==> config.mk <==
export PLATFORM = asap7
export DESIGN_NAME = note_recorder
export DESIGN_NICKNAME = d
export VERILOG_FILES = /design/src/rtl/note_recorder.sv
export SDC_FILE = /design/constraint.sdc
export NUM_CORES = 1
export LEC_CHECK = 0
export BUFFER_PORTS_ARGS = -buffer_cell BUFx3_ASAP7_75t_R
export CORE_ASPECT_RATIO = 1.75
export CORE_UTILIZATION = 50
export CORNER = BC
export CTS_CLUSTER_SIZE = 14
export DETAILED_ROUTE_END_ITERATION = 10
export PLACE_DENSITY = 0.82
export SYNTH_ARGS = -nofsm -noshare
export SYNTH_HDL_FRONTEND = slang
export SYNTH_SLANG_ARGS = --single-unit
==> constraint.sdc <==
# times in ps, capacitances in fF
create_clock -name clk -period 320 [get_ports clk]
set_input_delay 16 -clock clk [delete_from_list [all_inputs] [get_ports clk]]
set_output_delay 16 -clock clk [all_outputs]
set_load 2 [all_outputs]
==> src/rtl/note_recorder.sv <==
// Record-mode sampler: packs {notes, shift} into 10-bit words once per beat and streams them to the song memory.
// Optional end-of-take marker write (10'h3FF) when NOTE_RECORDER_END_MARKER_EN is defined.
module note_recorder #(
  parameter int TICK_CYCLES = 25_000_000,
  parameter int DEPTH       = 384,
  parameter int ADDR_W      = 9
) (
  input  logic              clk,
  input  logic              rst,
  input  logic              isRecord,
  input  logic [7:0]        notes,
  input  logic [1:0]        shift,
  output logic              wr_en,
  output logic [ADDR_W-1:0] wr_addr,
  output logic [9:0]        wr_data,
  output logic [ADDR_W:0]   rec_len,
  output logic              full,
  output logic              busy
);

  localparam int TW = (TICK_CYCLES > 1) ? $clog2(TICK_CYCLES) : 1;
  localparam logic [TW-1:0]   TICK_LAST = TW'(TICK_CYCLES - 1);
  localparam logic [ADDR_W:0] LEN_LAST  = (ADDR_W+1)'(DEPTH - 1);

`ifdef NOTE_RECORDER_END_MARKER_EN
  typedef enum logic [2:0] {IDLE, ARMED, RECORD, FINISH, DONE} state_t;
  localparam state_t STOP_ST = FINISH;
`else
  typedef enum logic [1:0] {IDLE, ARMED, RECORD, DONE} state_t;
  localparam state_t STOP_ST = DONE;
`endif

  state_t        state;
  logic [TW-1:0] tick;
  logic [7:0]    notes_m, s_notes;
  logic [1:0]    shift_m, s_shift;
  logic          rec_m, s_rec, s_rec_d;

  always_ff @(posedge clk or posedge rst) begin
    if (rst) begin
      state   <= IDLE;
      tick    <= '0;
      notes_m <= '0;
      s_notes <= '0;
      shift_m <= '0;
      s_shift <= '0;
      rec_m   <= 1'b0;
      s_rec   <= 1'b0;
      s_rec_d <= 1'b0;
      wr_en   <= 1'b0;
      wr_addr <= '0;
      wr_data <= '0;
      rec_len <= '0;
      full    <= 1'b0;
      busy    <= 1'b0;
    end else begin
      notes_m <= notes;
      s_notes <= notes_m;
      shift_m <= shift;
      s_shift <= shift_m;
      rec_m   <= isRecord;
      s_rec   <= rec_m;
      s_rec_d <= s_rec;
      wr_en   <= 1'b0;

      // Beat writes only ever happen in RECORD; the marker (in DONE) is not counted.
      if (wr_en && state == RECORD) begin
        wr_addr <= wr_addr + 1'b1;
        rec_len <= rec_len + 1'b1;
      end

      case (state)
        IDLE: begin
          if (s_rec && !s_rec_d) begin
            state   <= ARMED;
            busy    <= 1'b1;
            wr_addr <= '0;
            rec_len <= '0;
            full    <= 1'b0;
          end
        end
        ARMED: begin
          if (!s_rec) begin
            state <= STOP_ST;
            busy  <= 1'b0;
          end else if (s_notes != '0) begin
            state   <= RECORD;
            tick    <= '0;
            wr_en   <= 1'b1;
            wr_data <= {s_notes, s_shift};
          end
        end
        RECORD: begin
          tick <= (tick == TICK_LAST) ? '0 : tick + 1'b1;
          if (wr_en && rec_len == LEN_LAST) begin
            full  <= 1'b1;
            state <= DONE;
            busy  <= 1'b0;
          end else if (tick == TICK_LAST && (s_rec || !wr_en)) begin
            // A beat coinciding with stop still writes; the stop is taken next cycle.
            wr_en   <= 1'b1;
            wr_data <= {s_notes, s_shift};
          end else if (!s_rec) begin
            state <= STOP_ST;
            busy  <= 1'b0;
          end
        end
`ifdef NOTE_RECORDER_END_MARKER_EN
        FINISH: begin
          wr_en   <= 1'b1;
          wr_data <= 10'h3FF;
          state   <= DONE;
        end
`endif
        DONE: begin
          if (!s_rec) state <= IDLE;
        end
        default: state <= IDLE;
      endcase
    end
  end

endmodule

# Yosys cells after proc, flatten, opt, wreduce, memory -nomap -nowiden
# Cells that the tools add are included.
word_totals:
  ff_bits: 82
  in_bits: 13
  out_inout_bits: 32
  elab_cells: 86
classes:
  addsub: 3
  reduce_logical: 17
  mux: 36
  eq_ne: 15
op_table:
  columns: ["cell", "n"]
  rows:
  - ["25-bit 2-to-1 mux", 3]
  - ["10-bit 2-to-1 mux", 7]
  - ["25-bit one-hot mux with 2 select lines", 1]
  - ["9-bit 2-to-1 mux", 3]
  - ["25-bit by 1-bit adder with 25-bit output (second input constant)", 1]
  - ["25-bit equality test (second input constant)", 1]
  - ["10-bit one-hot mux with 2 select lines", 1]
  - ["2-bit 2-to-1 mux", 7]
  - ["10-bit by 1-bit adder with 10-bit output (second input constant)", 1]
  - ["10-bit by 9-bit equality test with 1-bit output (second input constant)", 1]
  - ["1-bit 2-to-1 mux", 10]
  - ["2-bit inequality test (second input constant)", 5]
  - ["5-bit AND reduction", 2]
  - ["9-bit by 1-bit adder with 9-bit output (second input constant)", 1]
  - ["3-bit AND reduction", 3]
  - ["2-bit one-hot mux with 4 select lines", 1]
  - ["8-bit nonzero test", 1]
  - ["3-bit inequality test (second input constant)", 2]
  - ["2-bit equality test (second input constant)", 2]
  - ["1-bit logical AND", 4]
  - ["2-bit by 1-bit inequality test with 1-bit output (second input constant)", 2]
  - ["1-bit one-hot mux with 2 select lines", 2]
  - ["2-bit nonzero test", 2]
  - ["3-bit by 2-bit inequality test with 1-bit output (second input constant)", 1]
  - ["other kinds (6)", 7]

# Depth between registers and ports, before layout
# Gate-level depths: netlist (run 1).
logic_depth:
  depth_word: 6
  ltp_mapped: 7
  mapped_depth_nobuf: 5

# Worst setup path after synthesis (run 1)
# OpenSTA, ideal clock, no wires.
synth_timing:
  kind: "reg-to-reg"
  from: "register tick[0]"
  to: "register tick[24]"
  n_path_buf: 1
  arrival_ps: 205.3
  setup_slack_ps: 99.4
  period_less_slack_ps: 220.6
  setup_ps: 15.3
  required_time_ps: 304.7
  stages_incl_launch_ff: 7
  cell_sequence: "DFFASRHQNx1 > OR3x4 > OR3x2 > BUFx6f > OR4x1 > OR4x1 > OAI21x1"
synth_between:
  elab_chain_cells: 3
  elab_cells_between_ends: 4
  cone_classes: "1 x add/sub; 1 x eq/ne; 2 x mux"
synth_rtl:
  columns: ["item", "line_no", "rtl"]
  rows:
  - ["from (decl)", "34", "logic [TW-1:0] tick;"]
  - ["from (signal assigned)", "94", "tick <= (tick == TICK_LAST) ? '0 : tick + 1'b1;"]
  - ["25-bit by 1-bit adder with 25-bit output or 25-bit equality test (tied branches)", "94", null]
  - ["25-bit 2-to-1 mux (*)", "94", null]
  - ["25-bit one-hot mux with 2 select lines (*)", "72", "case (state)"]
# Every way passes the cells marked *; elsewhere a longest branch is shown, timed or not.
# A chain may end at the register's enable or synchronous reset.

# Worst setup path in the final report (run 1)
layout_timing:
  from: "register tick[0]"
  to: "register wr_data[1]"
layout_between:
  elab_chain_cells: 4
layout_rtl:
  columns: ["item", "line_no", "rtl"]
  rows:
  - ["25-bit equality test", "99", "end else if (tick == TICK_LAST && (s_rec || !wr_en)) begin"]
  - ["1-bit logical AND", "99", null]
  - ["2-bit by 1-bit inequality test with 1-bit output (no line)", null, null]
  - ["5-bit AND reduction (no line)", null, null]
  - ["to (signal assigned)", "90", "wr_data <= {s_notes, s_shift};"]
  - ["to (signal assigned)", "102", "wr_data <= {s_notes, s_shift};"]
  - ["to (decl)", "15", "output logic [9:0] wr_data,"]
# Every way passes these cells.

==> results.ini, run 1 <==
[clock_network]
cts_setup_buffers = 0
cts.sinks = 82
ctsResizeCount = 0
cts_hold_buf = 45
clkLatencyLatePin_ps = 49
cts_tree = done
clockRootBuffer = BUFx4
numCtsBuffers = 9
clkTransAtPathRegs_ps = 22
clockBufferDepth = 2
cts-htree-levels = 3

[setup_path]
crit_family = simple AND/OR/NAND/NOR gates
worstSetupStartpointType = register
rr_worst_depth = 5
crit_slowest_cell = AND4x1
cp_data_arrival_time_ps = 304
path_class = reg -> reg
path_buf_inv = 0
cp.required_ps = 364
cp_cell_sequence = OR5x1 > NOR3x1 > AND4x1 > AOI21x1 > OA21x2
crit_path_end_kind = register
crit_path_max_incr_delay_ps = 60
cp_num_cells = 5
cp_max_fo = 13

[grt]
grt_pass1_vias = 4138
grt_overflow = 0
grt_usage_pct = 8.43
grt_pass1_wl_mm = 1.86
grt_max_degree = 45

[detailed_routing]
drtIter0Drc = 68
drc_errors = 0
vias = 4159
wl_per_cell_um = 1.63
antenna_violating_nets_post_route = 0
viasPerCell = 6.13
dr.pass1.iters = 4
wl_mm = 1.11

[timing]
tightest_slew_ps = 146
period_needed_ps = 260
min_period_over_period_pct = 81.1
slew_viol_final = 0
clock.fmax_mhz = 3850
hold_violations = 0
finClkSkew_ps = 3.46
rsz0062_at_grt = false
setup_viol = 0
setup_tns_ps = 0
max_slew_margin_pct = 54.4

[die]
die_area_um2 = 169
chipWidth_um = 10.3
rows = 53
io_pins = 45
core_area_um2 = 117
die_h_um = 16.5
initial_core_util_pct = 50.9

[layout]
drive_gt1_share_pct = 30.7
fin_nets = 581
syn2layout_area_growth_pct = 25.1
layout_common_cells = 82 x DFFASRHQNx1, 82 x TIEHIx1, 81 x INVx1, 45 x BUFx2, 45 x BUFx3
diodes = 0

[flow_run]
drv_cap = 0

[synth]
dominantRegCellSynth = DFFASRHQNx1
avgSynthCellArea_um2 = 0.149
yosysWarnings = 1
synth.distinct_cells = 35
yosys_register_bits = 82
synthCells = 401
synth-seq-area-share_pct = 52.0
synthArstFlopShare_pct = 100
netlist_area_um2 = 59.8

[placement]
dp_hpwl_um = 810
place_congestion = 0.554
io_buffer_count = 44

[outcome]
status = finished clean

[power]
leakage_nw = 33.5
power_density_nw_per_um2 = 14600
peakVddDrop_mv = 4.07
power.total_mw = 1.09

[min_path]
hold_path_class = in -> async

[layout make-up]
class                      instances  area (µm²)
fill                             560        42.7
timing repair buffer              91        7.36
tie                               82        3.59
clock buffer                       9       0.919
sequential                        82        31.1
clock inverter                     7        1.57
tap                              106        3.09
multi-input combinational        220        23.6
inverter                          82        3.60
[layer usage]
layer  global-route usage [%]  vias up  routed length, µm
M1                          -     1595                  -
M4                       2.16       50                 72
M2                       14.8     2282                331
M5                       2.90        0                 43
M7                          0        -                  0
M6                          0        0                  0
M3                       20.7      232                660
[path summary, 6_finish.rpt]
kind | from | end | slack (ps)
hold / removal | rst | wr_data[1] | 6
setup reg to reg | tick[0] | wr_data[1] | 60
setup / recovery | tick[0] | wr_data[1] | 60
hold reg to reg | notes_m[7] | s_notes[7] | 31
max in group asynchronous | rst | wr_addr[3] | 239
min in group clk | notes[0] | notes_m[0] | 10
[sequential cells by signal, summed over array words and instances (netlist names), 2 cells and up]
name / flops
tick: 25
wr_addr: 9
rec_len: 10
wr_data: 10
s_notes: 8
notes_m: 8
state: 2
s_shift: 2
shift_m: 2
[synthesized netlist by cell type (4+ instances only)]
| master | number | area [µm²] |
|---|---|---|
| OR5x1 | 14 | 1.63 |
| AND4x1 | 5 | 0.510 |
| OA21x2 | 14 | 1.43 |
| INVx1 | 82 | 3.59 |
| AO21x1 | 26 | 2.27 |
| OR3x1 | 19 | 1.66 |
| AND2x2 | 9 | 0.787 |
| NOR2x1 | 10 | 0.875 |
| DFFASRHQNx1 | 82 | 31.1 |
| OR4x1 | 8 | 0.816 |
| AO211x2 | 10 | 2.33 |
| AO32x1 | 4 | 0.467 |
| BUFx2 | 10 | 0.729 |
| OR2x2 | 10 | 0.875 |
| OR2x4 | 4 | 0.467 |
| AND3x1 | 27 | 2.36 |
| XNOR2x2 | 6 | 0.962 |
| OAI21x1 | 11 | 1.28 |
| NAND2x1 | 17 | 1.49 |
[per-stage QoR]
| step | util, % | setup WS (ps) | hold WS, ps | instances | instance area, µm² |
|---|---|---|---|---|---|
| 2_1_floorplan | - | 99.4 | 6.03 | 482 | 63.4 |
| 3_3_place_gp | 58.8 | 72.3 | 16.2 | 618 | 69.0 |
| 3_5_place_dp | 58.8 | 65.9 | 16.3 | 618 | 69.0 |
| 4_1_cts | 63.7 | 63.2 | 7.79 | 679 | 74.8 |
| 5_1_grt | 63.7 | 49.5 | 7.82 | 679 | 74.8 |
| 6_report | 63.7 | 60.5 | 6.14 | 679 | 74.8 |
[report_power, final]
part           internal, mW  switching [mW]  leakage, nW
Sequential            0.355          0.0540         8.96
Combinational         0.208           0.226         23.2
Clock                0.0881           0.160         1.33
[worst reg2reg max path, delay by kind of cell, from the launching register on]
kind	cells	stage delay (ps)
simple gates	3	119
flops	1	60
compound gates	2	76
[logic make-up (layout without fill, tap and decap cells)]
kind of cell,count (synthesis),after routing,share of synthesized area [%]
DFF,82,82,52.0
and+or+nand+nor,137,137,22.1
other,1,82,0.0731
xor gates and xnor gates,6,6,1.61
buffers and inverters,98,189,8.53
AOI/OAI and AO/OA,77,77,15.7
Power figures use the tool's default switching activity.
==> run 2: changes to the inputs <==
Settings changed: PLACE_DENSITY 0.82 to 0.85.
Clock period 320 ps to 210 ps, I/O delays scaled along.
==> results.ini, run 2 (synthesized netlist as in run 1, its figures left out) <==
[detailed_routing]
viasPerCell = 6.15  ; +0.46%
dr.pass1.iters = 4  ; unchanged
m3_length_um = 753  ; +14%
vias = 4566  ; +9.8%
drc_errors = 0  ; unchanged
drtIter0Drc = 62  ; -8.8%
antenna_violating_nets_post_route = 0  ; unchanged
wl_m4_um = 101  ; +40%
wl_per_cell_um = 1.70  ; +4.1%
wl_mm = 1.26  ; +14%
wl_m2_um = 360  ; +8.8%

[power]
p_sw_mw = 0.709  ; +61%
combPwrFrac_pct = 47.1  ; +7.3 points
power_frac_seq_pct = 32.4  ; -5.1 points
p_int_mw = 1.10  ; +69%
power_frac_clock_pct = 20.5  ; -2.3 points
leakage_nw = 42.0  ; +25%
power_density_nw_per_um2 = 22500  ; +54%
sw_frac_of_total_pct = 39.2  ; -1.1 points
peakVddDrop_mv = 8.37  ; +110%

[die]
core_area_um2 = 117  ; unchanged
io_pins = 45  ; unchanged
die_area_um2 = 169  ; unchanged
chipWidth_um = 10.3  ; unchanged
rows = 53  ; unchanged
die_h_um = 16.5  ; unchanged
initial_core_util_pct = 50.9  ; unchanged

[clock_network]
clkLatencyLatePin_ps = 50  ; about the same
cts.sinks = 82  ; unchanged
cts_tree = done
clkTransAtPathRegs_ps = 22  ; about the same
clockRootBuffer = BUFx4
cts-htree-levels = 3  ; unchanged
numCtsBuffers = 9  ; unchanged
clockBufferDepth = 2  ; unchanged

[layout]
top_regs = tick: 25 flops, rec_len: 10 flops, wr_data: 10 flops
largest_register = tick
fin_nets = 644  ; +11%
largest_register_ffs = 25  ; unchanged
diodes = 0  ; unchanged
syn2layout_area_growth_pct = 34.6
layout_common_cells = 99 x BUFx3, 82 x DFFASRHQNx1, 82 x TIEHIx1, 81 x INVx1, 46 x BUFx2
layout_commonest_cell = BUFx3
drive_gt1_share_pct = 37.6  ; +6.9 points

[setup_path]
path_class = reg -> reg
reg2reg_from = tick[6]
crit_path_end_kind = register
cp-startpoint = tick[6]
cp_max_fo = 7  ; -6
r2r_slack_ps = 0.5  ; -60 ps
timing.rr.end = tick[20]
worstSetupStartpointType = register
cp_data_arrival_time_ps = 255  ; -49 ps
cp.required_ps = 255  ; -109 ps
crit_path_end = tick[20]
rr_worst_depth = 6  ; +1

[timing]
hold_violations = 0  ; unchanged
clock.fmax_mhz = 4770  ; +24%
finClkSkew_ps = 4.29  ; +0.826 ps
rsz0062_at_grt = true
setup_viol = 0  ; unchanged
min_period_over_period_pct = 99.7  ; +19 points
period_needed_ps = 209  ; -50.1 ps
slew_viol_final = 0  ; unchanged
fin_ws_ps = 0.539  ; -59.9 ps
tightest_slew_ps = 106  ; -40.4 ps
setup_tns_ps = 0  ; unchanged
max_slew_margin_pct = 67.0  ; +13 points

[min_path]
hold_path_class = in -> reg
whs_path_depth = 5

[placement]
dpl_worst_slack_ps = -3.55  ; -69.5 ps
dp_hpwl_um = 876  ; +8.2%
place_congestion = 0.574  ; +3.5%
io_buffer_count = 44  ; unchanged

[grt]
grt_pass1_vias = 4470  ; +8.0%
gr-usage-m3_pct = 23.1  ; +2.4 points
grt.busiest_layer = M3
grt_usage_pct = 9.16  ; +0.74 points
grt_overflow = 0  ; unchanged
grt_pass1_wl_mm = 2.03  ; +9.0%
use_m2_pct = 15.7  ; +0.89 points
grt_max_degree = 83  ; +84%
use_m4_pct = 2.48  ; +0.33 points

[flow_run]
drv_cap = 0  ; unchanged

[outcome]
status = finished clean

-- run 2: how the worst min path moves through the flow --
stage | start | slack [ps] | to
after floorplan | notes[0] | 0.5 | notes_m[0]
after global placement | shift[0] | 11 | shift_m[0]
after detailed placement | notes[0] | 11 | notes_m[0]
after CTS | notes[0] | 4 | notes_m[0]
after global routing | notes[4] | 2 | notes_m[4]
final | notes[4] | 4 | notes_m[4]
-- run 2: layer usage --
| layer | up-vias | share of wire, % |
|---|---|---|
| M2 | 2498 | 29 |
| M6 | 0 | 0 |
| M5 | 0 | 3.5 |
| M4 | 52 | 8.0 |
| M1 | 1723 | - |
| M3 | 293 | 60 |
| M7 | - | 0 |
-- run 2: power groups by stage --
stage	clock (mW)	combinational, mW	sequential [mW]
after global placement	0	0.767	0.602
final	0.371	0.851	0.586
after global routing	0.387	0.881	0.590
after CTS	0.369	0.801	0.591
after detailed placement	0	0.781	0.604
after floorplan	0	0.553	0.614
-- run 2: repair_timing --
action,in CTS,in global routing
setup endpoints to repair,13,15
resized for setup,0,2
pin swaps,4,5
hold buffers,46,0
endpoints found under the hold margin,93,0
cloned,0,1
setup buffers,4,7
-- run 2: area by class of cell --
cell class                      instances  area, µm²
Clock buffer                            9      0.919
Clock inverter                          7       1.34
Fill cell                             516       37.0
Inverter                               82       3.60
Multi-Input combinational cell        221       23.7
Sequential cell                        82       31.1
Tap cell                              106       3.09
Tie cell                               82       3.59
Timing Repair Buffer                  153       13.2
-- run 2: critical path, cell delays in order, from the launching register on --
cell and delay [ps]:
DFFASRHQNx1 47, OR5x1 40, OR3x2 32, BUFx6f 18, OR3x2 24, OR3x1 20
AO32x1 23
-- run 2: stage by stage --
stage	hold slack (ps)	instances	util, %	total power, mW	cell area (µm²)
global route	2.34	742	68.5	1.86	80.5
floorplan	0.528	482	-	1.17	63.4
CTS	3.87	734	67.8	1.76	79.7
detailed placement	10.7	668	62.6	1.38	73.6
finish	4.24	742	68.5	1.81	80.5
global placement	10.7	668	62.6	1.37	73.6
==> run 3: changes to the inputs <==
Settings changed: SETUP_SLACK_MARGIN set to 50.0.
==> results.ini, run 3 (synthesized netlist as in run 1, its figures left out) <==
[detailed_routing]
wl_m2_um = 398  ; +11%
viasPerCell = 6.32  ; +2.6%
wl_mm = 1.44  ; +14%
wl_per_cell_um = 1.86  ; +9.8%
antenna_violating_nets_post_route = 0  ; unchanged
dr.pass1.iters = 4  ; unchanged
drtIter0Drc = 92  ; +48%
wl_m4_um = 133  ; +32%
drc_errors = 0  ; unchanged
m3_length_um = 849  ; +13%
vias = 4869  ; +6.6%

[grt]
grt_pass1_vias = 4626  ; +3.5%
grt_usage_pct = 9.98  ; +0.81 points
grt_pass1_wl_mm = 2.16  ; +6.2%
grt_overflow = 0  ; unchanged
grt_max_degree = 41  ; -51%

[setup_path]
crit_family = simple AND/OR/NAND/NOR gates
crit_path_max_incr_delay_ps = 48  ; about the same
crit_path_end_kind = register
cp_cell_sequence = OR5x1 > OR5x1 > OA31x2 > BUFx6f > AOI211x1 > AOI21x1
cp_data_arrival_time_ps = 255  ; about the same
cp_max_fo = 8  ; +1
cp.required_ps = 254  ; about the same
path_common_cell = OR5x1
path_class = reg -> reg
path_buf_inv = 1  ; unchanged
crit_slowest_cell = DFFASRHQNx1
worstSetupStartpointType = register

[timing]
rsz0062_at_grt = true
max_slew_margin_pct = 77.0  ; +10 points
setup_tns_ps = -0.753  ; -0.753 ps
finClkSkew_ps = 3.64  ; -0.653 ps
setup_viol = 2  ; +2
period_needed_ps = 210  ; +1.01 ps
clock.fmax_mhz = 4750  ; -0.48%
slew_viol_final = 0  ; unchanged
fin_ws_ps = -0.470  ; -1.01 ps
min_period_over_period_pct = 100  ; +0.48 points
hold_violations = 0  ; unchanged
tightest_slew_ps = 73.5  ; -32.0 ps

[clock_network]
clockRootBuffer = BUFx4
cts.sinks = 82  ; unchanged
cts_tree = done
clkLatencyLatePin_ps = 49  ; about the same
clkTransAtPathRegs_ps = 23  ; about the same
clockBufferDepth = 2  ; unchanged
numCtsBuffers = 9  ; unchanged
cts-htree-levels = 3  ; unchanged

[layout]
fin_nets = 673  ; +4.5%
largest_register_ffs = 25  ; unchanged
fin_util_pct = 71.4  ; +2.9 points
layout_common_cells = 115 x BUFx3, 82 x DFFASRHQNx1, 82 x TIEHIx1, 76 x INVx1, 49 x BUFx2
diodes = 0  ; unchanged
top_regs = tick: 25 flops, rec_len: 10 flops, wr_data: 10 flops
layout_commonest_cell = BUFx3
syn2layout_area_growth_pct = 40.3
largest_register = tick
drive_gt1_share_pct = 41.7  ; +4.1 points
final_cell_area_um2 = 83.9  ; +4.3%

[placement]
dpl_worst_slack_ps = -1.96  ; +1.59 ps
place_area_um2 = 73.4  ; -0.22%
place_congestion = 0.581  ; +1.2%
dp_hpwl_um = 874  ; -0.25%
io_buffer_count = 44  ; unchanged

[power]
power.total_mw = 1.92  ; +6.4%
peakVddDrop_mv = 7.09  ; -15%
power_density_nw_per_um2 = 22900  ; +2.1%
leakage_nw = 47.0  ; +12%

[die]
chipWidth_um = 10.3  ; unchanged
die_area_um2 = 169  ; unchanged
rows = 53  ; unchanged
io_pins = 45  ; unchanged
core_area_um2 = 117  ; unchanged
die_h_um = 16.5  ; unchanged
initial_core_util_pct = 50.9  ; unchanged

[outcome]
status = finished with violations
violations = negative setup slack

[flow_run]
drv_cap = 0  ; unchanged

[min_path]
hold_path_class = in -> async

run 3: cell types whose count changed in the layout (fill, tap and decap cells not counted), sizes merged:
cell,change
INV,+1
OA31,+1
NAND2,+1
AOI21,-1
CKINVDC,-1
OR3,+1
BUF,+27
run 3: repair_timing:
| item | CTS | global route |
|---|---|---|
| gates cloned | 4 | 3 |
| gates resized for setup | 19 | 7 |
| setup endpoints to repair | 59 | 60 |
| hold buffers | 47 | 0 |
| hold endpoints to repair | 30 | 0 |
| setup buffers | 27 | 10 |
| pin swaps | 32 | 24 |
run 3: worst paths after layout:
check,slack [ps],depth (start not counted),endpoint,start
worst max-delay path,-0.5,6,tick[18],tick[3]
worst min-delay path,1,5,s_notes[0],rst
worst max register to register,-0.5,6,tick[18],tick[3]
worst min register to register,30,1,s_shift[1],shift_m[1]
max in group asynchronous,181,5,wr_data[5],rst
min in group clk,5,5,shift_m[0],shift[0]
run 3: metrics by stage:
stage          instances  hold WS [ps]
2_1_floorplan        482         0.528
3_3_place_gp         664          10.7
3_5_place_dp         664          10.7
4_1_cts              758          3.38
5_1_grt              771          1.46
6_report             771          1.21
run 3: metal layers:
metal	up-vias	GRT usage, %	part of all wire [%]
M7	-	0	0
M6	0	0	0
M5	0	3.69	3.8
M4	63	2.46	9.3
M3	379	25.0	59
M2	2642	16.8	28
M1	1785	-	-
run 3: power by group:
group | switching (mW) | total [mW] | leakage, nW | internal [mW]
clock | 0.247 | 0.379 | 1.27 | 0.132
sequential | 0.0533 | 0.594 | 8.96 | 0.541
combinational | 0.457 | 0.951 | 36.7 | 0.494
run 3: worst register-to-register path, stage by stage (launching register included):
cell and delay, ps:
DFFASRHQNx1 48, OR5x1 43, OR5x1 42, OA31x2 29, BUFx6f 20, AOI211x1 15, AOI21x1 9
run 3: cell type report:
cell class	count	area, µm²
Fill cell	480	33.5
Sequential cell	82	31.1
Multi-Input combinational cell	223	24.5
Timing Repair Buffer	180	15.9
Inverter	82	3.69
Tie cell	82	3.59
Tap cell	106	3.09
Clock inverter	7	1.15
Clock buffer	9	0.919
